===== src/rtl/mem_arbiter.sv =====
// mem_arbiter: round-robin sharing of one single-port synchronous RAM between
// the instruction-fetch port (0) and the data load/store port (1). One
// transaction is in flight at a time. Every output comes straight from a flop.
module mem_arbiter #(
   parameter int AW      = 8,
   parameter int DW      = 32,
   parameter int MEM_LAT = 1
) (
   input  logic          clk,
   input  logic          reset,
   // port 0 : instruction fetch
   input  logic          req0,
   input  logic          we0,
   input  logic [AW-1:0] addr0,
   input  logic [DW-1:0] wdata0,
   output logic          gnt0,
   output logic          rvalid0,
   output logic [DW-1:0] rdata0,
   // port 1 : data load/store
   input  logic          req1,
   input  logic          we1,
   input  logic [AW-1:0] addr1,
   input  logic [DW-1:0] wdata1,
   output logic          gnt1,
   output logic          rvalid1,
   output logic [DW-1:0] rdata1,
   // unified RAM
   output logic          mem_en,
   output logic          mem_we,
   output logic [AW-1:0] mem_addr,
   output logic [DW-1:0] mem_wdata,
   input  logic [DW-1:0] mem_rdata
);

   // The latency counter is 3 bits, so only 1..7 cycles can be timed.
   if (MEM_LAT < 1 || MEM_LAT > 7) begin : g_bad_mem_lat
      $error("mem_arbiter: MEM_LAT=%0d is outside 1..7", MEM_LAT);
   end

   typedef enum logic [1:0] {
      S_IDLE,
      S_ISSUE,
      S_WAIT,
      S_RESP
   } state_t;

   state_t        r_state;
   logic          r_last_grant;   // port that won the previous transaction
   logic          r_winner;       // port owning the current transaction
   logic          r_we;           // current transaction is a write
   logic [2:0]    r_cnt;          // RAM read latency countdown

   logic          r_gnt0;
   logic          r_gnt1;
   logic          r_rvalid0;
   logic          r_rvalid1;
   logic [DW-1:0] r_rdata0;
   logic [DW-1:0] r_rdata1;
   logic          r_mem_en;
   logic          r_mem_we;
   logic [AW-1:0] r_mem_addr;
   logic [DW-1:0] r_mem_wdata;

   logic          w_pick1;
   logic          w_we;
   logic [AW-1:0] w_addr;
   logic [DW-1:0] w_wdata;

   // Winner selection: a lone request wins, a tie goes to the port that did
   // not win last time.
   always_comb begin
      // NOTE: every signal gets a default before any branch, so no path leaves
      // one unassigned and no latch is inferred.
      w_pick1 = 1'b0;
      w_we    = we0;
      w_addr  = addr0;
      w_wdata = wdata0;
      if (req1 && (!req0 || (r_last_grant == 1'b0))) begin
         w_pick1 = 1'b1;
         w_we    = we1;
         w_addr  = addr1;
         w_wdata = wdata1;
      end
   end

   // Transaction FSM; outputs are registered alongside the state so each pulse
   // lines up with the state it belongs to.
   always_ff @(posedge clk) begin
      if (reset) begin
         r_state      <= S_IDLE;
         r_last_grant <= 1'b1;
         r_winner     <= 1'b0;
         r_we         <= 1'b0;
         r_cnt        <= 3'd0;
         r_gnt0       <= 1'b0;
         r_gnt1       <= 1'b0;
         r_rvalid0    <= 1'b0;
         r_rvalid1    <= 1'b0;
         r_rdata0     <= '0;
         r_rdata1     <= '0;
         r_mem_en     <= 1'b0;
         r_mem_we     <= 1'b0;
         r_mem_addr   <= '0;
         r_mem_wdata  <= '0;
      end else begin
         // NOTE: non-blocking assignments throughout, so every flop samples the
         // pre-edge values regardless of statement order.
         r_gnt0    <= 1'b0;
         r_gnt1    <= 1'b0;
         r_rvalid0 <= 1'b0;
         r_rvalid1 <= 1'b0;
         r_mem_en  <= 1'b0;
         r_mem_we  <= 1'b0;

         case (r_state)
            S_IDLE: begin
               if (req0 || req1) begin
                  r_winner    <= w_pick1;
                  r_we        <= w_we;
                  // Issue-cycle outputs are loaded now so they appear in ISSUE.
                  r_mem_en    <= 1'b1;
                  r_mem_we    <= w_we;
                  r_mem_addr  <= w_addr;
                  r_mem_wdata <= w_wdata;
                  r_gnt0      <= ~w_pick1;
                  r_gnt1      <= w_pick1;
                  r_state     <= S_ISSUE;
               end
            end

            S_ISSUE: begin
               r_last_grant <= r_winner;
               if (r_we) begin
                  r_state <= S_IDLE;
               end else begin
                  r_cnt   <= 3'(MEM_LAT);
                  r_state <= S_WAIT;
               end
            end

            S_WAIT: begin
               r_cnt <= r_cnt - 3'd1;
               if (r_cnt == 3'd1) begin
                  if (r_winner) begin
                     r_rdata1  <= mem_rdata;
                     r_rvalid1 <= 1'b1;
                  end else begin
                     r_rdata0  <= mem_rdata;
                     r_rvalid0 <= 1'b1;
                  end
                  r_state <= S_RESP;
               end
            end

            S_RESP: begin
               r_state <= S_IDLE;
            end

            default: begin
               r_state <= S_IDLE;
            end
         endcase
      end
   end

   assign gnt0      = r_gnt0;
   assign gnt1      = r_gnt1;
   assign rvalid0   = r_rvalid0;
   assign rvalid1   = r_rvalid1;
   assign rdata0    = r_rdata0;
   assign rdata1    = r_rdata1;
   assign mem_en    = r_mem_en;
   assign mem_we    = r_mem_we;
   assign mem_addr  = r_mem_addr;
   assign mem_wdata = r_mem_wdata;

endmodule


===== config.mk =====
export PLATFORM = asap7
export DESIGN_NAME = mem_arbiter
export DESIGN_NICKNAME = d
export VERILOG_FILES = /design/src/rtl/mem_arbiter.sv
export SDC_FILE = /design/constraint.sdc
export NUM_CORES = 1
export LEC_CHECK = 0
export ABC_AREA = 1
export BUFFER_PORTS_ARGS = -buffer_cell BUFx3_ASAP7_75t_R
export CORE_MARGIN = 1.2
export CORE_UTILIZATION = 45
export CORNER = TC
export DETAILED_ROUTE_END_ITERATION = 8
export GPL_ROUTABILITY_DRIVEN = 0
export PLACE_DENSITY = 0.71
export RECOVER_POWER = 100
export SLEW_MARGIN = 25
export SYNTH_ARGS = -nofsm -noshare
export SYNTH_HDL_FRONTEND = slang
export SYNTH_SLANG_ARGS = --single-unit

===== constraint.sdc =====
# times in ps, capacitances in fF
create_clock -name clk -period 310 [get_ports clk]
set_input_delay 46.5 -clock clk [delete_from_list [all_inputs] [get_ports clk]]
set_output_delay 46.5 -clock clk [all_outputs]
set_load 3 [all_outputs]

==> results_dict.tcl, run 1 <==
set metrics [dict create \
    status "finished, final reports clean" \
    layout_common_cells "INVx1 (161), BUFx2 (147), DFFHQNx1 (118), BUFx3 (118), OAI21x1 (107)" \
    finalWirelength_mm 1.811 \
    fp.coreArea_um2 207.1 \
    vias 6388 \
    drtAntennaViolNets 0 \
    chipWidth_um 16.94 \
    viasPerCell 5.668 \
    grt_usage_pct 7.953 \
    nNetsFinal 1126 \
    setup_viol 0 \
    synthToLayoutAreaGrowth_pct 26.94 \
    leakage_nw 118.3 \
    clk_pin_slew_worst_paths_ps 15 \
    cts_tree "done" \
    design_area_um2 120.8 \
    nFillCells 1172 \
    ys_ff_latch 118 \
    worst_pin_slew_ps 168.9 \
    finalCritPeriodShare_pct 92.29 \
    grt_pass1_vias 6319 \
    dieArea_um2 286.9 \
    rows 53 \
    synth_comb_area_leader "simple AND/OR/NAND/NOR gates" \
    relSlewSlack_pct 47.23 \
    syn_area_per_cell_um2 0.1255 \
    stdcell_count 1127 \
    swShare_pct 30.24 \
    synth-main-ff-cell "DFFHQNx1" \
    fin_setup_tns_ps 0 \
    clkSinkCount 118 \
    powerDensity_mw_per_mm2 11030 \
    seqPwrFrac_pct 38.4 \
    path_class "flip-flop to flip-flop" \
    cts_root_buffer "BUFx4" \
    io_buffer_count 227 \
    synth_async_sr_flop_share_pct 0 \
    final_common_cell "INVx1" \
    cp.required_ps 378 \
    power_switching_uw 402.6 \
    peakVddDrop_v 0.003643 \
    synth_nets 876 \
    post_dp_cell_area_um2 114.5 \
    end_kind "flip-flop" \
    comb_power_share_pct 23.7 \
    cp.arrival_ps 354 \
    overflow 0 \
    ys_seq_area_share_pct 36.17 \
    insertion_delay_ps 82 \
    cts_inserted_buffers 17 \
    skew_ps 4.741 \
    first_pass_iters 3 \
    netlist_area_um2 95.14 \
    rsz0062_at_grt "false" \
    wl_per_cell_um 1.607 \
    critPathLaunchType "flip-flop" \
    syn_inst 758 \
    p_int_uw 928.8 \
    grt_start_max_net_pins 73 \
    synth_xor_area_share_pct 0 \
    synth-compound-area-share_pct 19.25 \
    yosys_warnings 1 \
    fmax_mhz 3495 \
    dp_hpwl_mm 1.396 \
    drt_iter0_markers 72 \
    cts_buffer_depth 2 \
    power_mw 1.332 \
    htree_levels 4 \
    hold_class "input port to flip-flop" \
    drc 0 \
    synth-simple-area-share_pct 31.07 \
    post-route-min-period_ps 286.1 \
    initial_core_util_pct 45.94 \
    hold_viol_final 0 \
    synthDistinctLibCells 25 \
    antenna_cells 0 \
    ios 228 \
    grt_pass1_wl_mm 2.976 \
    pwr-share-clk_pct 37.9 \
    finalMaxSlewViolations 0 \
    dp.cells 1059 \
    cp_max_fo 30 \
    synthAdderAreaFrac_pct 0 \
    drive_gt1_share_pct 45.64 \
    postCtsSetupRepairBufs 0 \
    die_h_um 16.94 \
    cap_violations 0 \
]
==> registers in the layout (all words and copies together) (netlist names), 2 cells and up <==
register and cells:
rdata0 32, mem_addr 8, mem_wdata 32, r_cnt 3, rdata1 32, r_state 2
==> power by group through the flow <==
| stage | Combinational (mW) | Clock [mW] | Sequential (mW) |
|---|---|---|---|
| final | 0.316 | 0.505 | 0.511 |
| after global routing | 0.333 | 0.528 | 0.512 |
| after CTS | 0.329 | 0.513 | 0.511 |
| after detailed placement | 0.321 | 0 | 0.525 |
| after global placement | 0.320 | 0 | 0.525 |
| after floorplan | 0.234 | 0 | 0.524 |
==> metal layers <==
layer / GRT usage, % / up-vias / wire length (µm)
M1: - / 2743 / -
M2: 17.06 / 3187 / 699
M3: 13.49 / 358 / 738
M4: 6.152 / 100 / 290
M5: 2.887 / 0 / 81
M6: 0 / 0 / 0
M7: 0 / - / 0
==> worst paths after layout <==
| check | start | endpoint | slack, ps | depth (start not counted) |
|---|---|---|---|---|
| max | r_state[0]$_SDFFE_PP0P_ | rdata1[12]$_SDFFE_PP0P_ | 24 | 6 |
| min reg2reg | rdata0[26]$_SDFFE_PP0P_ | rdata0[26]$_SDFFE_PP0P_ | 68 | 2 |
| min | mem_rdata[30] | rdata0[30]$_SDFFE_PP0P_ | 3 | 4 |
| max reg2reg | r_state[0]$_SDFFE_PP0P_ | rdata1[12]$_SDFFE_PP0P_ | 24 | 6 |
==> worst max-delay path, cell delays in order (launching register included) <==
cell	delay, ps
DFFHQNx1	70
INVx3	18
NOR2x1	38
NAND3x2	54
BUFx6f	43
OAI21x1	23
NOR2x2	12
==> final cells by class <==
| type | count | area [µm²] | share of cell area, % |
|---|---|---|---|
| multi-input cells | 433 | 47.69 | 39.49 |
| clock buffers | 21 | 4.155 | 3.441 |
| well taps | 106 | 3.091 | 2.559 |
| inverters | 163 | 7.188 | 5.952 |
| flip-flops and latches | 118 | 34.41 | 28.49 |
| clock inverters | 11 | 1.268 | 1.050 |
| repair buffers | 275 | 22.96 | 19.01 |
==> synthesized netlist by cell type (2+ instances only) <==
| master | n | area (µm²) |
|---|---|---|
| AND2x2 | 66 | 5.774 |
| AND2x4 | 40 | 5.832 |
| AND3x1 | 3 | 0.2624 |
| AO21x1 | 2 | 0.1750 |
| AOI21x1 | 44 | 5.132 |
| BUFx12f | 9 | 2.362 |
| BUFx2 | 13 | 0.9477 |
| BUFx3 | 13 | 1.137 |
| BUFx5 | 2 | 0.2333 |
| BUFx6f | 6 | 0.8748 |
| DFFHQNx1 | 118 | 34.41 |
| INVx1 | 160 | 6.998 |
| INVx2 | 2 | 0.1166 |
| NAND2x1 | 45 | 3.937 |
| NAND3x2 | 2 | 0.5832 |
| NOR2x1 | 70 | 6.124 |
| NOR2x2 | 45 | 6.561 |
| OA21x2 | 4 | 0.4082 |
| OAI21x1 | 107 | 12.48 |
| OR3x1 | 2 | 0.1750 |
==> cells by family (layout without fill, tap and decap cells) <==
| family | Yosys count | after routing |
|---|---|---|
| compound gates | 158 | 158 |
| simple gates | 275 | 275 |
| flops | 118 | 118 |
| buf+inv | 207 | 470 |
==> stage by stage <==
stage | hold WS (ps) | utilization (%) | worst slack [ps]
6_report | 3.462 | 58.31 | 23.91
4_1_cts | 0.2976 | 59.05 | 46.00
3_3_place_gp | 68.06 | 55.30 | 48.21
3_5_place_dp | 68.25 | 55.30 | 44.31
2_1_floorplan | 53.01 | - | 75.96
5_1_grt | -0.06723 | 58.31 | 15.09
==> what timing repair did <==
item	in CTS	in global routing
hold buffers	32	4
gates resized for setup	0	0
endpoints found under the hold margin	64	4
Power figures use the tool's default switching activity.
==> inputs of run 2 (changes only) <==
--- a/config.mk
+++ b/config.mk
@@ -10,6 +10,7 @@
 export CORE_MARGIN = 1.2
 export CORE_UTILIZATION = 45
 export CORNER = TC
+export CTS_BUF_LIST = BUFx8_ASAP7_75t_R
 export DETAILED_ROUTE_END_ITERATION = 8
 export GPL_ROUTABILITY_DRIVEN = 0
 export PLACE_DENSITY = 0.71
==> run 2 against run 1 <==
Compared with the run above:
- register-to-register slack barely moved
- global-route usage shrank 0.15 points
- cell count is 3.2% lower
- fmax down 0.33%
- design area is 2.6% lower
- worst setup slack got worse by 0.95 ps
- largest power group unchanged
- critical endpoint is now rdata1[5]$_SDFFE_PP0P_
- worst hold slack better by 3.2 ps
- clock power decreased by 13%
- sequential cell count is the same
- clock-buffer cell count decreased by 1
- first-iteration DRC count increased by 29%
- clock skew down 1.1 ps
==> results_dict.tcl, run 2 (synthesis gave the netlist of run 1 again) <==
set metrics [dict create \
    status "finished, final reports clean" \
    ctsHoldBuffers 0 \
    finalMaxSlewViolations 0 \
    overflow 0 \
    skew_ps 3.683 \
    cp.arrival_ps 336 \
    multiInputGateArea_um2 47.69 \
    busiest_layer "M2" \
    path_class "flip-flop to flip-flop" \
    leakage_nw 114.6 \
    ff2ff_setup_slack_ps 23 \
    post_dp_cell_area_um2 114.5 \
    grt_pass1_wl_mm 2.912 \
    first_pass_iters 3 \
    hold_viol_final 0 \
    hold_end "rdata0[30]$_SDFFE_PP0P_" \
    post-route-min-period_ps 287.0 \
    ios 228 \
    grt_start_max_net_pins 73 \
    cp_max_fo 30 \
    chipWidth_um 16.94 \
    wl_per_cell_um 1.633 \
    timing.rr.start "r_state[0]$_SDFFE_PP0P_" \
    layout_common_cells "INVx1 (161), DFFHQNx1 (118), BUFx3 (118)" \
    grt_util_m3_pct 12.96 \
    postCtsSetupRepairBufs 0 \
    end_kind "flip-flop" \
    drc 0 \
    fmax_mhz 3484 \
    relSlewSlack_pct 47.18 \
    powerDensity_mw_per_mm2 10690 \
    insertion_delay_ps 62 \
    grtUsagem4_pct 6.289 \
    min_from "mem_rdata[30]" \
    initial_core_util_pct 45.94 \
    cts_root_buffer "BUFx8" \
    fp.coreArea_um2 207.1 \
    vias 6201 \
    design_area_um2 117.6 \
    cts_tree "done" \
    drive_gt1_share_pct 43.65 \
    critPathLaunchType "flip-flop" \
    cap_violations 0 \
    grt_usage_pct 7.801 \
    cts_buffer_depth 2 \
    hold_class "input port to flip-flop" \
    dp_hpwl_mm 1.396 \
    clkSinkCount 118 \
    postCtsResizedCells 0 \
    setup_viol 0 \
    rows 53 \
    final_common_cell "INVx1" \
    nFillCells 1198 \
    finalCritPeriodShare_pct 92.59 \
    peakVddDrop_v 0.003030 \
    antenna_cells 0 \
    seq_area_um2 34.41 \
    viasPerCell 5.684 \
    grt_pass1_vias 6125 \
    finalWirelength_mm 1.782 \
    htree_levels 4 \
    clk_pin_slew_worst_paths_ps 16 \
    nNetsFinal 1090 \
    rsz0062_at_grt "false" \
    worst_pin_slew_ps 169.0 \
    dieArea_um2 286.9 \
    worstRegToRegCells 6 \
    grt_use_m2_pct 16.83 \
    hold_depth 3 \
    rr_endpoint "rdata1[5]$_SDFFE_PP0P_" \
    io_buffer_count 227 \
    die_h_um 16.94 \
    fin_setup_tns_ps 0 \
    cp.required_ps 359 \
    drt_iter0_markers 93 \
    drtAntennaViolNets 0 \
    cts_inserted_buffers 17 \
    synthToLayoutAreaGrowth_pct 23.59 \
]
[run 2: changes by cell type in the layout (fill, tap and decap cells not counted)]
cell,delta
BUFx2,-36
BUFx8,+20
BUFx10,-16
BUFx4f,-3
BUFx24,-1
BUFx4,-1
INVx4,+1
[run 2: worst max-delay path, cell delays in order (launching register included)]
cell      delay (ps)
DFFHQNx1          70
INVx3             18
NOR2x1            38
NAND3x2           54
BUFx6f            42
OAI21x1           23
NOR2x2            12
[run 2: area by class of cell]
class | count | area share, %
Clock inverter | 12 | 1.153
Inverter | 163 | 6.114
Sequential cell | 118 | 29.27
Multi-Input combinational cell | 433 | 40.56
Timing Repair Buffer | 239 | 17.30
Clock buffer | 20 | 2.976
Tap cell | 106 | 2.629
[run 2: power by group]
group / internal (mW) / switching, mW
registers: 0.497 / 0.0133
logic: 0.131 / 0.177
clock network: 0.239 / 0.201
[run 2: stage by stage]
step	power, mW	hold WS [ps]	utilization (%)	worst slack (ps)	std cells
4_1_cts	1.280	4.045	57.65	46.81	1091
3_3_place_gp	0.8453	68.06	55.30	48.21	1059
5_1_grt	1.297	3.407	56.77	15.91	1091
3_5_place_dp	0.8461	68.25	55.30	44.31	1059
6_report	1.257	6.643	56.77	22.96	1091
2_1_floorplan	0.7583	53.01	-	75.96	758
[run 2: how the worst max path moves through the flow]
stage | startpoint | end | slack (ps) | depth (start not counted)
floorplan | r_state[0]$_SDFFE_PP0P_ | rdata1[10]$_SDFFE_PP0P_ | 76 | 7
global placement | r_state[0]$_SDFFE_PP0P_ | rdata1[12]$_SDFFE_PP0P_ | 48 | 6
detailed placement | r_state[0]$_SDFFE_PP0P_ | rdata1[12]$_SDFFE_PP0P_ | 44 | 6
CTS | r_state[0]$_SDFFE_PP0P_ | rdata1[6]$_SDFFE_PP0P_ | 47 | 6
global route | r_state[0]$_SDFFE_PP0P_ | rdata1[12]$_SDFFE_PP0P_ | 16 | 6
finish | r_state[0]$_SDFFE_PP0P_ | rdata1[5]$_SDFFE_PP0P_ | 23 | 6
[run 2: per-layer routing]
layer / wire, µm / part of all wire, % / up-vias
M1: - / - / 2671
M4: 284 / 16 / 98
M2: 708 / 40 / 3089
M6: 0 / 0 / 0
M5: 75 / 4.2 / 0
M3: 715 / 40 / 343
M7: 0 / 0 / -
==> inputs of run 3 (changes only) <==
--- a/config.mk
+++ b/config.mk
@@ -7,14 +7,17 @@
 export LEC_CHECK = 0
 export ABC_AREA = 1
 export BUFFER_PORTS_ARGS = -buffer_cell BUFx3_ASAP7_75t_R
+export CELL_PAD_IN_SITES_DETAIL_PLACEMENT = 0
+export CELL_PAD_IN_SITES_GLOBAL_PLACEMENT = 1
 export CORE_MARGIN = 1.2
-export CORE_UTILIZATION = 45
+export CORE_UTILIZATION = 41
 export CORNER = TC
 export CTS_BUF_LIST = BUFx8_ASAP7_75t_R
 export DETAILED_ROUTE_END_ITERATION = 8
 export GPL_ROUTABILITY_DRIVEN = 0
-export PLACE_DENSITY = 0.71
+export PLACE_DENSITY = 0.82
 export RECOVER_POWER = 100
+export SKIP_LAST_GASP = 1
 export SLEW_MARGIN = 25
 export SYNTH_ARGS = -nofsm -noshare
 export SYNTH_HDL_FRONTEND = slang
==> run 3 against run 2 <==
Compared with the run above:
- fmax grew 2.9%
- critical path depth did not move
- sequential share of layout area increased by 0.29 points
- clock skew rose by 0.26 ps
- combinational power about the same
- worst setup slack improved by 8.1 ps
- register-to-register slack better by 8 ps
- largest cell class unchanged
==> results_dict.tcl, run 3 (synthesis gave the netlist of run 1 again) <==
set metrics [dict create \
    status "finished, final reports clean" \
    first_pass_iters 3 \
    p_int_uw 833.0 \
    vias 6132 \
    wl_per_cell_um 1.682 \
    swShare_pct 31.99 \
    critPathLaunchType "flip-flop" \
    viasPerCell 5.595 \
    rsz0062_at_grt "false" \
    dp.cells 1064 \
    peakVddDrop_v 0.003476 \
    rows 55 \
    rr_endpoint "rdata0[20]$_SDFFE_PP0P_" \
    drive_gt1_share_pct 43.71 \
    wl_m2_um 730 \
    postCtsSetupRepairBufs 0 \
    cap_violations 0 \
    wl_m3_um 720 \
    end_kind "flip-flop" \
    cts_inserted_buffers 17 \
    final_common_cell "INVx1" \
    hold_depth 3 \
    skew_ps 3.946 \
    powerDensity_mw_per_mm2 10520 \
    finalCritPeriodShare_pct 89.97 \
    min_from "mem_rdata[14]" \
    cts_buffer_depth 2 \
    worst_pin_slew_ps 152.4 \
    grt_pass1_wl_mm 2.954 \
    worstRegToRegCells 6 \
    startpoint "r_state[0]$_SDFFE_PP0P_" \
    cts_root_buffer "BUFx8" \
    initial_core_util_pct 42.22 \
    setup_viol 0 \
    antenna_cells 0 \
    postCtsResizedCells 0 \
    chipWidth_um 17.63 \
    grt_start_max_net_pins 85 \
    relSlewSlack_pct 52.36 \
    clkSinkCount 118 \
    cp_max_fo 65 \
    nNetsFinal 1091 \
    stdcell_count 1096 \
    comb_power_share_pct 24.9 \
    finalMaxSlewViolations 0 \
    ff2ff_setup_slack_ps 31 \
    dp_hpwl_mm 1.426 \
    layout_common_cells "INVx1 (160), BUFx3 (120), DFFHQNx1 (118)" \
    seqPwrFrac_pct 41.6 \
    ctsHoldBuffers 0 \
    clk_pin_slew_worst_paths_ps 18 \
    ios 228 \
    io_buffer_count 227 \
    path_class "flip-flop to flip-flop" \
    die_h_um 17.63 \
    cp.required_ps 366 \
    pwr-share-clk_pct 33.5 \
    drt_iter0_markers 65 \
    power_switching_uw 391.9 \
    hold_viol_final 0 \
    cp.arrival_ps 334 \
    htree_levels 4 \
    fp.coreArea_um2 225.3 \
    fmax_mhz 3585 \
    drtAntennaViolNets 0 \
    synthToLayoutAreaGrowth_pct 22.37 \
    insertion_delay_ps 62 \
    overflow 0 \
    drc 0 \
    dieArea_um2 310.9 \
    grt_usage_pct 7.463 \
    timing.rr.start "r_state[0]$_SDFFE_PP0P_" \
    leakage_nw 112.3 \
    post-route-min-period_ps 278.9 \
    finalWirelength_mm 1.843 \
    fin_setup_tns_ps 0 \
    m4_wirelength_um 291 \
    hold_class "input port to flip-flop" \
    hold_end "rdata1[14]$_SDFFE_PP0P_" \
    power_mw 1.225 \
    cts_tree "done" \
    grt_pass1_vias 6036 \
    fin_util_pct 51.67 \
]
-- run 3: cell types whose count changed in the layout (fill, tap and decap cells not counted), sizes merged --
cell and delta:
BUF -2, CKINVDC -1, INV +4
-- run 3: area by class of cell --
type	count	area [µm²]
Clock inverter	15	1.298
Fill cell	1293	108.9
Clock buffer	17	2.974
Multi-Input combinational cell	433	47.40
Timing Repair Buffer	240	19.93
Sequential cell	118	34.41
Tap cell	110	3.208
Inverter	163	7.203
-- run 3: metal layers --
metal / GRT usage [%] / part of all wire, % / vias to the layer above
M7: 0 / 0 / -
M6: 0 / 0 / 0
M3: 12.44 / 39 / 340
M5: 2.747 / 5.4 / 0
M2: 16.06 / 40 / 3011
M1: - / - / 2674
M4: 5.951 / 16 / 107
-- run 3: worst max path at each step --
stage / endpoint / slack, ps / cells past startpoint
CTS: mem_addr[3]$_SDFFE_PP0P_ / 55 / 5
finish: rdata0[20]$_SDFFE_PP0P_ / 31 / 6
global placement: rdata0[6]$_SDFFE_PP0P_ / 56 / 6
detailed placement: rdata0[8]$_SDFFE_PP0P_ / 53 / 6
floorplan: rdata1[10]$_SDFFE_PP0P_ / 76 / 7
global route: rdata0[20]$_SDFFE_PP0P_ / 22 / 6
-- run 3: power groups by stage --
stage	registers (mW)	clock network, mW	logic (mW)
floorplan	0.524	0	0.234
global placement	0.525	0	0.319
detailed placement	0.525	0	0.320
CTS	0.510	0.418	0.321
global route	0.510	0.432	0.322
finish	0.510	0.410	0.305
-- run 3: critical path, cell delays in order, from the launching register on --
cell,delay (ps)
DFFHQNx1,71
INVx3,18
NOR2x1,38
NAND3x2,34
BUFx10,50
AND2x2,38
NOR2x2,11
-- run 3: metrics by stage --
| step | instance area [µm²] | hold WS, ps | setup WS, ps |
|---|---|---|---|
| CTS | 118.5 | 4.093 | 54.77 |
| floorplan | 95.13 | 53.01 | 75.96 |
| global placement | 114.3 | 68.37 | 56.03 |
| global route | 116.4 | 4.122 | 22.39 |
| detailed placement | 114.3 | 68.45 | 53.04 |
| finish | 116.4 | 6.890 | 31.09 |
